**config.mk**
```make
export PLATFORM = ihp-sg13g2
export DESIGN_NAME = vga_timing_gen
export DESIGN_NICKNAME = d
export VERILOG_FILES = /design/src/rtl/vga_timing_gen.sv
export SDC_FILE = /design/constraint.sdc
export NUM_CORES = 1
export LEC_CHECK = 0
export ABC_AREA = 1
export BUFFER_PORTS_ARGS = -buffer_cell sg13g2_buf_2
export CAP_MARGIN = 20
export CORE_MARGIN = 25
export CORE_UTILIZATION = 50
export DETAILED_ROUTE_END_ITERATION = 12
export PLACE_DENSITY = 0.77
export SETUP_SLACK_MARGIN = 0.15
export SLEW_MARGIN = 20
export SYNTH_ARGS = -nofsm -noshare
export SYNTH_HDL_FRONTEND = slang
export SYNTH_SLANG_ARGS = --single-unit
```
**constraint.sdc**
```tcl
create_clock -name clk -period 1.5 [get_ports clk]
set_input_delay 0 -clock clk [delete_from_list [all_inputs] [get_ports clk]]
set_output_delay 0 -clock clk [all_outputs]
set_load 0.01 [all_outputs]
```
**src/rtl/vga_timing_gen.sv**
```systemverilog
// rtl/vga_timing_gen.sv - free-running VGA raster timing generator
module vga_timing_gen #(
    parameter int H_ACTIVE = 640,
    parameter int H_FP     = 16,
    parameter int H_SYNC   = 96,
    parameter int H_BP     = 48,
    parameter int V_ACTIVE = 480,
    parameter int V_FP     = 10,
    parameter int V_SYNC   = 2,
    parameter int V_BP     = 33,
    parameter bit SYNC_POL = 1'b0
) (
    input  logic       clk,
    input  logic       reset,
    input  logic       pix_en,
    output logic [9:0] xcounter,
    output logic [9:0] ycounter,
    output logic       hsync,
    output logic       vsync,
    output logic       video_on,
    output logic       line_start,
    output logic       frame_start,
    output logic [7:0] frame_count,
    output logic [9:0] max_x,
    output logic [9:0] max_y
);

    localparam int H_TOTAL = H_ACTIVE + H_FP + H_SYNC + H_BP;
    localparam int V_TOTAL = V_ACTIVE + V_FP + V_SYNC + V_BP;

    localparam logic [9:0] H_LAST       = 10'(H_TOTAL - 1);
    localparam logic [9:0] H_FP_START   = 10'(H_ACTIVE);
    localparam logic [9:0] H_SYNC_START = 10'(H_ACTIVE + H_FP);
    localparam logic [9:0] H_BP_START   = 10'(H_ACTIVE + H_FP + H_SYNC);
    localparam logic [9:0] V_LAST       = 10'(V_TOTAL - 1);
    localparam logic [9:0] V_FP_START   = 10'(V_ACTIVE);
    localparam logic [9:0] V_SYNC_START = 10'(V_ACTIVE + V_FP);
    localparam logic [9:0] V_BP_START   = 10'(V_ACTIVE + V_FP + V_SYNC);

    generate
        if (H_TOTAL > 1024 || V_TOTAL > 1024) begin : g_size_check
            $error("vga_timing_gen: H_TOTAL/V_TOTAL exceed 10-bit counter range");
        end
    endgenerate

    typedef enum logic [1:0] {
        PH_ACTIVE,
        PH_FP,
        PH_SYNC,
        PH_BP
    } phase_t;

    phase_t     h_phase, v_phase, h_phase_nxt, v_phase_nxt;
    logic [9:0] x_nxt, y_nxt;
    logic       x_wrap, y_wrap;

    assign max_x = 10'(H_ACTIVE);
    assign max_y = 10'(V_ACTIVE);

    // Next-pixel values; only committed on pix_en edges so the
    // registered syncs line up with the counters they are decoded from.
    always_comb begin
        x_wrap      = (xcounter == H_LAST);
        y_wrap      = (ycounter == V_LAST);
        x_nxt       = x_wrap ? 10'd0 : xcounter + 10'd1;
        y_nxt       = ycounter;
        h_phase_nxt = h_phase;
        v_phase_nxt = v_phase;
        if (x_wrap) begin
            y_nxt = y_wrap ? 10'd0 : ycounter + 10'd1;
        end
        case (h_phase)
            PH_ACTIVE: if (x_nxt == H_FP_START)   h_phase_nxt = PH_FP;
            PH_FP:     if (x_nxt == H_SYNC_START) h_phase_nxt = PH_SYNC;
            PH_SYNC:   if (x_nxt == H_BP_START)   h_phase_nxt = PH_BP;
            PH_BP:     if (x_nxt == 10'd0)        h_phase_nxt = PH_ACTIVE;
        endcase
        if (x_wrap) begin
            case (v_phase)
                PH_ACTIVE: if (y_nxt == V_FP_START)   v_phase_nxt = PH_FP;
                PH_FP:     if (y_nxt == V_SYNC_START) v_phase_nxt = PH_SYNC;
                PH_SYNC:   if (y_nxt == V_BP_START)   v_phase_nxt = PH_BP;
                PH_BP:     if (y_nxt == 10'd0)        v_phase_nxt = PH_ACTIVE;
            endcase
        end
    end

    always_ff @(posedge clk) begin
        if (reset) begin
            xcounter    <= 10'd0;
            ycounter    <= 10'd0;
            h_phase     <= PH_ACTIVE;
            v_phase     <= PH_ACTIVE;
            hsync       <= ~SYNC_POL;
            vsync       <= ~SYNC_POL;
            video_on    <= 1'b1;
            line_start  <= 1'b0;
            frame_start <= 1'b0;
            frame_count <= 8'd0;
        end else if (pix_en) begin
            xcounter    <= x_nxt;
            ycounter    <= y_nxt;
            h_phase     <= h_phase_nxt;
            v_phase     <= v_phase_nxt;
            hsync       <= (h_phase_nxt == PH_SYNC) ? SYNC_POL : ~SYNC_POL;
            vsync       <= (v_phase_nxt == PH_SYNC) ? SYNC_POL : ~SYNC_POL;
            video_on    <= (h_phase_nxt == PH_ACTIVE) && (v_phase_nxt == PH_ACTIVE);
            line_start  <= x_wrap;
            frame_start <= x_wrap && y_wrap;
            if (x_wrap && y_wrap) begin
                frame_count <= frame_count + 8'd1;
            end
        end else begin
            line_start  <= 1'b0;
            frame_start <= 1'b0;
        end
    end

endmodule

```
==> results of run 1 <==
==> final cells by class <==
class	count	area [µm²]	area share
Tie cell	57	413.7	0.06872
Sequential cell	37	1827	0.3035
Inverter	36	219.5	0.03647
Clock inverter	3	16.33	0.002712
Timing Repair Buffer	155	1261	0.2095
Clock buffer	13	159.7	0.02652
Multi-Input combinational cell	217	2123	0.3526
==> layer usage <==
layer | vias to the layer above | share of wire | wire, µm | track usage
Metal5 | - | 0 | 0 | 0
Metal4 | 0 | 0.055 | 564 | 0.0009298
Metal3 | 104 | 0.38 | 3892 | 0.09498
Metal2 | 1074 | 0.56 | 5725 | 0.1876
Metal1 | 1374 | - | - | -
==> sequential cells by signal, indices dropped and copies added, names as in the netlist <==
register	flops
frame_count	8
frame_start	1
h_phase	2
hsync	1
line_start	1
v_phase	2
video_on	1
vsync	1
xcounter	10
ycounter	10
==> where the power goes <==
part / switching [µW] / internal, µW
combinational: 140 / 81.7
clock: 243 / 256
sequential: 12.5 / 1360
==> cells by family (layout without fill, tap and decap cells) <==
group / Yosys count / count (layout) / share of synthesized area
simple gates: 166 / 166 / 0.3362
buf+inv: 66 / 207 / 0.1141
compound gates: 47 / 47 / 0.1042
flops: 37 / 37 / 0.4284
xor+xnor: 4 / 4 / 0.01372
other cells: 2 / 57 / 0.003431
==> final timing paths <==
| check | endpoint | slack [ns] |
|---|---|---|
| worst max-delay path | hsync | -0.23 |
| worst min-delay path | hsync | 0.03 |
| worst max register to register | hsync | -0.23 |
| worst min register to register | frame_count[7] | 0.34 |
==> synth_stat cells <==
cell / instances / area, µm²
inv_1: 29 / 157.9
buf_4: 1 / 14.52
nand4_1: 2 / 21.77
tielo: 1 / 7.258
nand2_1: 47 / 341.1
xor2_1: 1 / 14.52
a22oi_1: 2 / 21.70
xnor2_1: 3 / 43.55
nand2b_1: 7 / 63.50
nor3_2: 3 / 48.99
buf_1: 26 / 188.7
inv_2: 7 / 50.80
a21oi_2: 2 / 29.03
dfrbpq_1: 37 / 1813
nand2_2: 14 / 152.4
nor2b_1: 7 / 63.50
nor4_1: 2 / 21.77
tiehi: 1 / 7.258
nand3_1: 20 / 181.4
and2_1: 3 / 27.22
o21ai_1: 21 / 190.5
buf_8: 3 / 70.76
nor2_2: 4 / 43.55
nor3_1: 17 / 154.2
a21oi_1: 22 / 199.6
nand3b_1: 1 / 12.70
nor2_1: 38 / 275.8
nand2b_2: 1 / 14.52
==> what timing repair did <==
action | CTS | global route
setup buffers | 23 | 8
setup endpoints to repair | 14 | 19
pin swaps | 13 | 20
gates resized for setup | 19 | 37
hold endpoints to repair | 4 | 0
hold buffers | 2 | 0
==> per-stage QoR <==
stage                     TNS [ns]  area, µm²  hold WS [ns]  std cells
after detailed placement    -1.166       5340        0.1694        469
after global routing        -4.391       6020       0.02908        518
after floorplan           -0.02127       4663        0.1280        377
after CTS                   -1.317       5790       0.01052        510
final                       -2.427       6020       0.02890        518
after global placement     -0.7852       5340        0.1652        469
==> worst min-delay path: cells and delay by family <==
family / cells / cell delay, ns
buf+inv: 1 / 0.07
simple gates: 1 / 0.05
compound gates: 1 / 0.07
==> impl_metrics.py, run 1 <==
metrics = {
    "power": {
        "peakVddDrop_uv": 4191,
        "p_per_area_nw_per_um2": 347.8,
        "p_leak_uw": 0.1482,
        "p_total_uw": 2094,
    },
    "global_routing": {
        "track_usage": 0.06807,
        "first_global_vias": 2472,
        "grt_start_max_net_pins": 9,
        "grt_pass1_wl_um": 15410,
        "antenna_found_initial": 0,
        "overflow": 0,
    },
    "placement": {
        "pre_cts_ws_ns": -0.1911,
        "gp_congestion": 0.4953,
        "place_hpwl_um": 7466,
        "portBuffers": 35,
    },
    "sta": {
        "grt_setup_unrepaired": "yes",
        "layout_setup_ws_ns": -0.2348,
        "final-setup-viol-count": 13,
        "hold_violations": 0,
        "drv_fanout": 0,
        "tightestPinTransition_ns": 0.2451,
        "slew_viol_final": 0,
        "finalCriticalPeriod_ns": 1.735,
        "skew_ns": 0.005402,
        "relSlewSlack": 0.9022,
        "fmax_ghz": 0.5764,
        "min_period_over_period": 1.157,
    },
    "worst_setup_path": {
        "crit_start": "xcounter[1]",
        "path_class": "reg -> reg",
        "end_kind": "register",
        "path_buf_inv": 10,
        "slowest_delay_ns": 0.19,
        "required_ns": 1.59,
        "arrival_ns": 1.83,
        "crit_slowest_cell": "dfrbpq_2",
        "r2r_cells": 19,
        "r2r-start": "xcounter[1]",
        "cp_cell_sequence": "nand2_2 > nor2_2 > buf_1 > buf_1 > buf_1 > buf_2 > buf_1 > buf_1 > buf_2 > inv_2 > nor2_2 > inv_2 > nor4_2 > buf_1 > nand3_1 > nand3_1 > nand2_2 > o21ai_1 > nand3_1",
        "path_delay_family": "buffers and inverters",
        "crit_fanout": 3,
        "cp_common_cell": "buf_1",
        "cp-start-kind": "register",
        "cp_num_cells": 19,
    },
    "synth": {
        "ys_ff_latch": 37,
        "synth.distinct_cells": 28,
        "netlist_area_um2": 4231,
        "syn_inst": 322,
        "avgSynthCellArea_um2": 13.14,
        "yosysSeqAreaShare": 0.4284,
        "yosys_warnings": 1,
    },
    "drt": {
        "initialDrtViolationCount": 180,
        "vias": 2552,
        "wl_per_cell_um": 19.66,
        "avgViaCountPerCell": 4.927,
        "final_antenna_net_count": 0,
        "drt_first_pass_iters": 5,
        "routed_wl_um": 10180,
        "drc": 0,
    },
    "layout": {
        "diodes": 0,
        "syn_to_final_growth_pct": 42.28,
        "fillCellCount": 389,
        "final_core_utilization": 0.7593,
        "mostFrequentLayoutCell": "buf_1",
        "drive_gt1_frac": 0.2741,
        "num-nets-final": 516,
        "final_cell_mix": "108 x buf_1, 47 x buf_2, 43 x tiehi",
    },
    "flow_run": {
        "maxCapViolCount": 0,
    },
    "run_status": {
        "violations": "setup timing",
        "status": "finished with violations",
    },
    "worst_hold_path": {
        "min_from": "pix_en",
        "hold_path_class": "in -> reg",
        "min_path_cells": 3,
    },
    "clock_network": {
        "clock_latency_ns": 0.23,
        "path_clk_slew_ns": 0.04,
        "cts_buffers": 9,
        "clk_path_buf_depth": 2,
        "cts_tree": "done",
        "htreeDepth": 3,
        "cts_sinks": 37,
        "clockRootBuffer": "buf_4",
    },
    "floorplanning": {
        "tap_cells": 0,
        "start_util": 0.5336,
        "core_um2": 7929,
        "die_h_um": 142.0,
        "die_area_um2": 20160,
        "die_width_um": 142.0,
        "pin_count": 56,
        "row_count": 23,
    },
}
No activity file was read; power rests on OpenSTA's default activity.
==> run 2, diff against run 1 <==
--- a/config.mk
+++ b/config.mk
@@ -8,10 +8,12 @@
 export ABC_AREA = 1
 export BUFFER_PORTS_ARGS = -buffer_cell sg13g2_buf_2
 export CAP_MARGIN = 20
+export CORE_ASPECT_RATIO = 1.4
 export CORE_MARGIN = 25
 export CORE_UTILIZATION = 50
 export DETAILED_ROUTE_END_ITERATION = 12
 export PLACE_DENSITY = 0.77
+export RECOVER_POWER = 50
 export SETUP_SLACK_MARGIN = 0.15
 export SLEW_MARGIN = 20
 export SYNTH_ARGS = -nofsm -noshare
==> impl_metrics.py, run 2 (synthesis results as in run 1) <==
metrics = {
    "run_status": {
        "status": "finished with violations",
        "violations": "setup timing",
    },
    "floorplanning": {
        "die_h_um": 158.8,
        "die_width_um": 127.7,
        "core_um2": 8179,
        "pin_count": 56,
        "tap_cells": 0,
        "die_area_um2": 20290,
        "start_util": 0.5173,
        "row_count": 28,
    },
    "layout": {
        "mostFrequentLayoutCell": "buf_1",
        "num-nets-final": 525,
        "top_regs": "xcounter (10), ycounter (10), frame_count (8)",
        "syn_to_final_growth_pct": 41.42,
        "drive_gt1_frac": 0.2030,
        "final_core_utilization": 0.7316,
        "final_cell_mix": "146 x buf_1, 43 x tiehi, 35 x nand2_1",
        "diodes": 0,
    },
    "global_routing": {
        "metal4_usage": 0.0006702,
        "overflow": 0,
        "antenna_found_initial": 0,
        "use_metal3": 0.09136,
        "first_global_vias": 2482,
        "track_usage": 0.06674,
        "grt_pass1_wl_um": 15210,
        "grt_start_max_net_pins": 9,
        "grt_use_metal2": 0.1841,
        "top_usage_layer": "Metal2",
    },
    "sta": {
        "skew_ns": 0.006042,
        "slew_viol_final": 0,
        "hold_violations": 0,
        "layout_setup_ws_ns": -0.2346,
        "tightestPinTransition_ns": 0.2592,
        "min_period_over_period": 1.156,
        "tns_ns": -1.631,
        "finalCriticalPeriod_ns": 1.735,
        "relSlewSlack": 0.8966,
        "fmax_ghz": 0.5765,
        "grt_setup_unrepaired": "yes",
        "drv_fanout": 0,
        "final-setup-viol-count": 15,
    },
    "placement": {
        "place_hpwl_um": 7304,
        "gp_congestion": 0.4981,
        "portBuffers": 35,
    },
    "worst_setup_path": {
        "crit_fanout": 6,
        "arrival_ns": 1.85,
        "slowest_delay_ns": 0.19,
        "crit_slowest_cell": "dfrbpq_2",
        "path_class": "reg -> reg",
        "cp-start-kind": "register",
        "end_kind": "register",
        "cp_cell_sequence": "nand2_2 > buf_1 > nor2_2 > nand2_2 > nor2_2 > buf_1 > nand3_1 > xnor2_1 > a21oi_1 > nand3_1 > nor2_2 > nand2_1 > nand2_1 > nand3_1 > nand2_2 > nand2_2 > nand2_2 > nand2_2",
        "cp_common_cell": "nand2_2",
        "required_ns": 1.62,
    },
    "power": {
        "p_per_area_nw_per_um2": 348.7,
        "p_leak_uw": 0.1612,
        "peakVddDrop_uv": 4478,
    },
    "drt": {
        "wl_per_cell_um": 18.68,
        "avgViaCountPerCell": 5.021,
        "initialDrtViolationCount": 177,
        "drt_first_pass_iters": 4,
        "routed_wl_um": 9844,
        "final_antenna_net_count": 0,
        "drc": 0,
        "vias": 2646,
    },
    "clock_network": {
        "cts_sinks": 37,
        "clk_path_buf_depth": 2,
        "clockRootBuffer": "buf_4",
        "cts_buffers": 9,
        "clock_latency_ns": 0.24,
        "cts_tree": "done",
        "htreeDepth": 3,
        "path_clk_slew_ns": 0.04,
    },
    "worst_hold_path": {
        "hold_path_class": "in -> reg",
    },
    "flow_run": {
        "maxCapViolCount": 0,
    },
}
-- run 2: cell types whose count changed in the layout (fill, tap and decap cells not counted), moves of 2 or more --
cell	previous run	this run
a21oi_1	15	20
buf_2	47	19
a21oi_2	9	4
buf_8	2	0
buf_1	108	146
-- run 2: per-stage QoR --
stage	hold WS (ns)	cells	power (µW)	worst slack [ns]	instance area, µm²
after global placement	0.1589	471	1582	-0.1159	5356
final	0.06799	527	2086	-0.2346	5984
after CTS	0.05857	516	2088	-0.1895	5844
after detailed placement	0.1599	471	1587	-0.1696	5356
after global routing	0.05686	527	2178	-0.4052	5984
after floorplan	0.1280	377	1522	-0.02127	4663
-- run 2: timing repair --
| action | 4_1_cts | 5_1_grt |
|---|---|---|
| endpoints found under the setup margin | 12 | 19 |
| hold endpoints to repair | 4 | 0 |
| pin swaps | 19 | 20 |
| setup buffers | 26 | 11 |
| cloned | 0 | 0 |
| hold buffers | 3 | 0 |
| resized for setup | 17 | 26 |
-- run 2: path summary, 6_finish.rpt --
path                                      from        endpoint  slack (ns)  cells after the start
worst max register to register     xcounter[3]           vsync       -0.23                     18
worst min-delay path                     reset      v_phase[1]        0.07                      3
worst max-delay path               xcounter[3]           vsync       -0.23                     18
worst min register to register  frame_count[7]  frame_count[7]        0.33                      2
-- run 2: per-layer routing --
metal,share of wire,vias up,wire (µm)
Metal1,-,1395,-
Metal3,0.37,93,3595
Metal5,0,-,0
Metal4,0.049,0,482
Metal2,0.59,1158,5765
-- run 2: final cells by class --
| type | count | area, µm² |
|---|---|---|
| Tie cell | 57 | 413.7 |
| Inverter | 36 | 214.1 |
| Multi-Input combinational cell | 217 | 2099 |
| Timing Repair Buffer | 164 | 1252 |
| Clock buffer | 13 | 159.7 |
| Sequential cell | 37 | 1829 |
| Clock inverter | 3 | 16.33 |
| Fill cell | 420 | 2195 |
-- run 2: power breakdown --
part	internal [µW]	switching, µW	total, µW
Sequential	1360	11.5	1370
Combinational	81.5	141	222
Clock	255	236	491
-- run 2: worst max-delay path: cells and delay by family (launching register included) --
family                    cells  cell delay, ns
AOI/OAI and AO/OA             1            0.12
xor gates and xnor gates      1            0.16
buffers and inverters         2            0.18
DFF                           1            0.19
and+or+nand+nor              14            0.96
==> run 3, diff against run 2 <==
--- a/config.mk
+++ b/config.mk
@@ -9,7 +9,7 @@
 export BUFFER_PORTS_ARGS = -buffer_cell sg13g2_buf_2
 export CAP_MARGIN = 20
 export CORE_ASPECT_RATIO = 1.4
-export CORE_MARGIN = 25
+export CORE_MARGIN = 35
 export CORE_UTILIZATION = 50
 export DETAILED_ROUTE_END_ITERATION = 12
 export PLACE_DENSITY = 0.77
==> impl_metrics.py, run 3 (synthesis results as in run 1) <==
metrics = {
    "sta": {
        "skew_ns": 0.005602,
        "relSlewSlack": 0.9140,
        "hold_violations": 0,
        "grt_setup_unrepaired": "yes",
        "finalCriticalPeriod_ns": 1.713,
        "layout_setup_ws_ns": -0.2134,
        "slew_viol_final": 0,
        "final-setup-viol-count": 12,
        "tightestPinTransition_ns": 0.2156,
        "drv_fanout": 0,
        "min_period_over_period": 1.142,
        "fmax_ghz": 0.5836,
        "whs_ns": 0.3077,
    },
    "flow_run": {
        "maxCapViolCount": 0,
    },
    "layout": {
        "final_core_utilization": 0.7194,
        "num-nets-final": 519,
        "mostFrequentLayoutCell": "buf_1",
        "drive_gt1_frac": 0.1862,
        "fillCellCount": 427,
        "fin_area_um2": 5884,
        "multi_input_area_um2": 2058,
        "regArea_um2": 1829,
        "diodes": 0,
        "syn_to_final_growth_pct": 39.07,
        "final_cell_mix": "142 x buf_1, 43 x tiehi, 38 x nand2_1",
        "finish.cell_count_without_fillers": 521,
        "top_regs": "xcounter (10), ycounter (10), frame_count (8)",
    },
    "clock_network": {
        "clockRootBuffer": "buf_4",
        "cts_buffers": 9,
        "clock_latency_ns": 0.23,
        "path_clk_slew_ns": 0.04,
        "cts_tree": "done",
        "clk_path_buf_depth": 2,
        "cts_sinks": 37,
        "htreeDepth": 3,
    },
    "worst_setup_path": {
        "cp-start-kind": "register",
        "cp-endpoint": "v_phase[0]",
        "r2r-start": "xcounter[7]",
        "end_kind": "register",
        "arrival_ns": 1.82,
        "required_ns": 1.61,
        "reg2reg_setup_slack_ns": -0.21,
        "crit_start": "xcounter[7]",
        "crit_fanout": 4,
        "path_class": "reg -> reg",
        "r2r_cells": 18,
        "r2r_end": "v_phase[0]",
    },
    "placement": {
        "pre_cts_ws_ns": -0.1855,
        "dp_cells": 468,
        "place_hpwl_um": 7855,
        "portBuffers": 35,
        "gp_congestion": 0.4987,
        "placed_area_um2": 5333,
    },
    "floorplanning": {
        "die_width_um": 147.7,
        "row_count": 28,
        "die_area_um2": 26420,
        "start_util": 0.5173,
        "die_h_um": 178.8,
        "tap_cells": 0,
        "core_um2": 8179,
        "pin_count": 56,
    },
    "drt": {
        "routed_wl_um": 10090,
        "drc": 0,
        "drt_first_pass_iters": 4,
        "wl_per_cell_um": 19.36,
        "initialDrtViolationCount": 93,
        "vias": 2451,
        "final_antenna_net_count": 0,
        "avgViaCountPerCell": 4.704,
    },
    "power": {
        "p_leak_uw": 0.1678,
        "peakVddDrop_uv": 4779,
        "p_per_area_nw_per_um2": 354.4,
    },
    "global_routing": {
        "overflow": 0,
        "antenna_found_initial": 0,
        "grt_pass1_wl_um": 14920,
        "first_global_vias": 2324,
        "grt_start_max_net_pins": 9,
        "track_usage": 0.05116,
    },
    "run_status": {
        "status": "finished with violations",
        "violations": "setup timing",
    },
    "worst_hold_path": {
        "min_path_cells": 3,
        "hold_path_class": "in -> reg",
    },
}
==> run 3: changes by cell type in the layout (fill, tap and decap cells not counted), sizes merged <==
cell | previous run | this run
buf | 174 | 169
dlygate4sd3 | 3 | 2
==> run 3: worst max-delay path, cell delays in order, from the launching register on <==
cell and delay (ns):
dfrbpq_2 0.20, inv_2 0.03, nand3_1 0.09, nor2b_2 0.08
nand3_1 0.12, nor3_2 0.18, buf_1 0.12, nand3_1 0.12
buf_1 0.11, nand2b_1 0.05, nand2_2 0.05, nand2_2 0.04
nor2_2 0.04, nand2_1 0.04, nand2_1 0.05, nand3_1 0.06
nand2_2 0.07, buf_2 0.09, a21oi_2 0.05
==> run 3: layout make-up <==
type / count / area share
Multi-Input combinational cell: 217 / 0.3497
Tie cell: 57 / 0.07031
Timing Repair Buffer: 158 / 0.2035
Inverter: 36 / 0.03577
Clock inverter: 3 / 0.002775
Clock buffer: 13 / 0.02714
Sequential cell: 37 / 0.3108
==> run 3: per-stage QoR <==
step / TNS (ns) / power, µW
after floorplan: -0.02127 / 1522
after global placement: -0.8279 / 1585
after detailed placement: -1.111 / 1588
after CTS: -0.8220 / 2092
after global routing: -3.329 / 2174
final: -1.440 / 2085
==> run 3: timing repair <==
| action | CTS | global route |
|---|---|---|
| gates resized for setup | 16 | 18 |
| hold buffers | 2 | 0 |
| pin swaps | 17 | 15 |
| setup buffers | 27 | 8 |
| endpoints found under the setup margin | 13 | 16 |
| endpoints found under the hold margin | 5 | 0 |
==> run 3: layer usage <==
metal	wire, µm	GRT usage	part of all wire
Metal5	18	0	0.0018
Metal4	421	0	0.042
Metal2	6044	0.1464	0.60
Metal3	3604	0.06735	0.36
==> run 3: worst min path at each step <==
stage                     start              to  slack (ns)
after detailed placement  reset      v_phase[1]        0.19
after global routing      reset      v_phase[1]        0.29
final                     reset      v_phase[1]        0.31
after floorplan           reset  frame_count[0]        0.13
after CTS                 reset      v_phase[1]        0.29
after global placement    reset      v_phase[1]        0.19
==> run 3: report_power, final <==
| group | total, µW | internal [µW] | switching (µW) |
|---|---|---|---|
| Clock | 486 | 255 | 231 |
| Combinational | 225 | 83.1 | 142 |
| Sequential | 1370 | 1360 | 12.9 |
| Total | 2090 | 1700 | 385 |
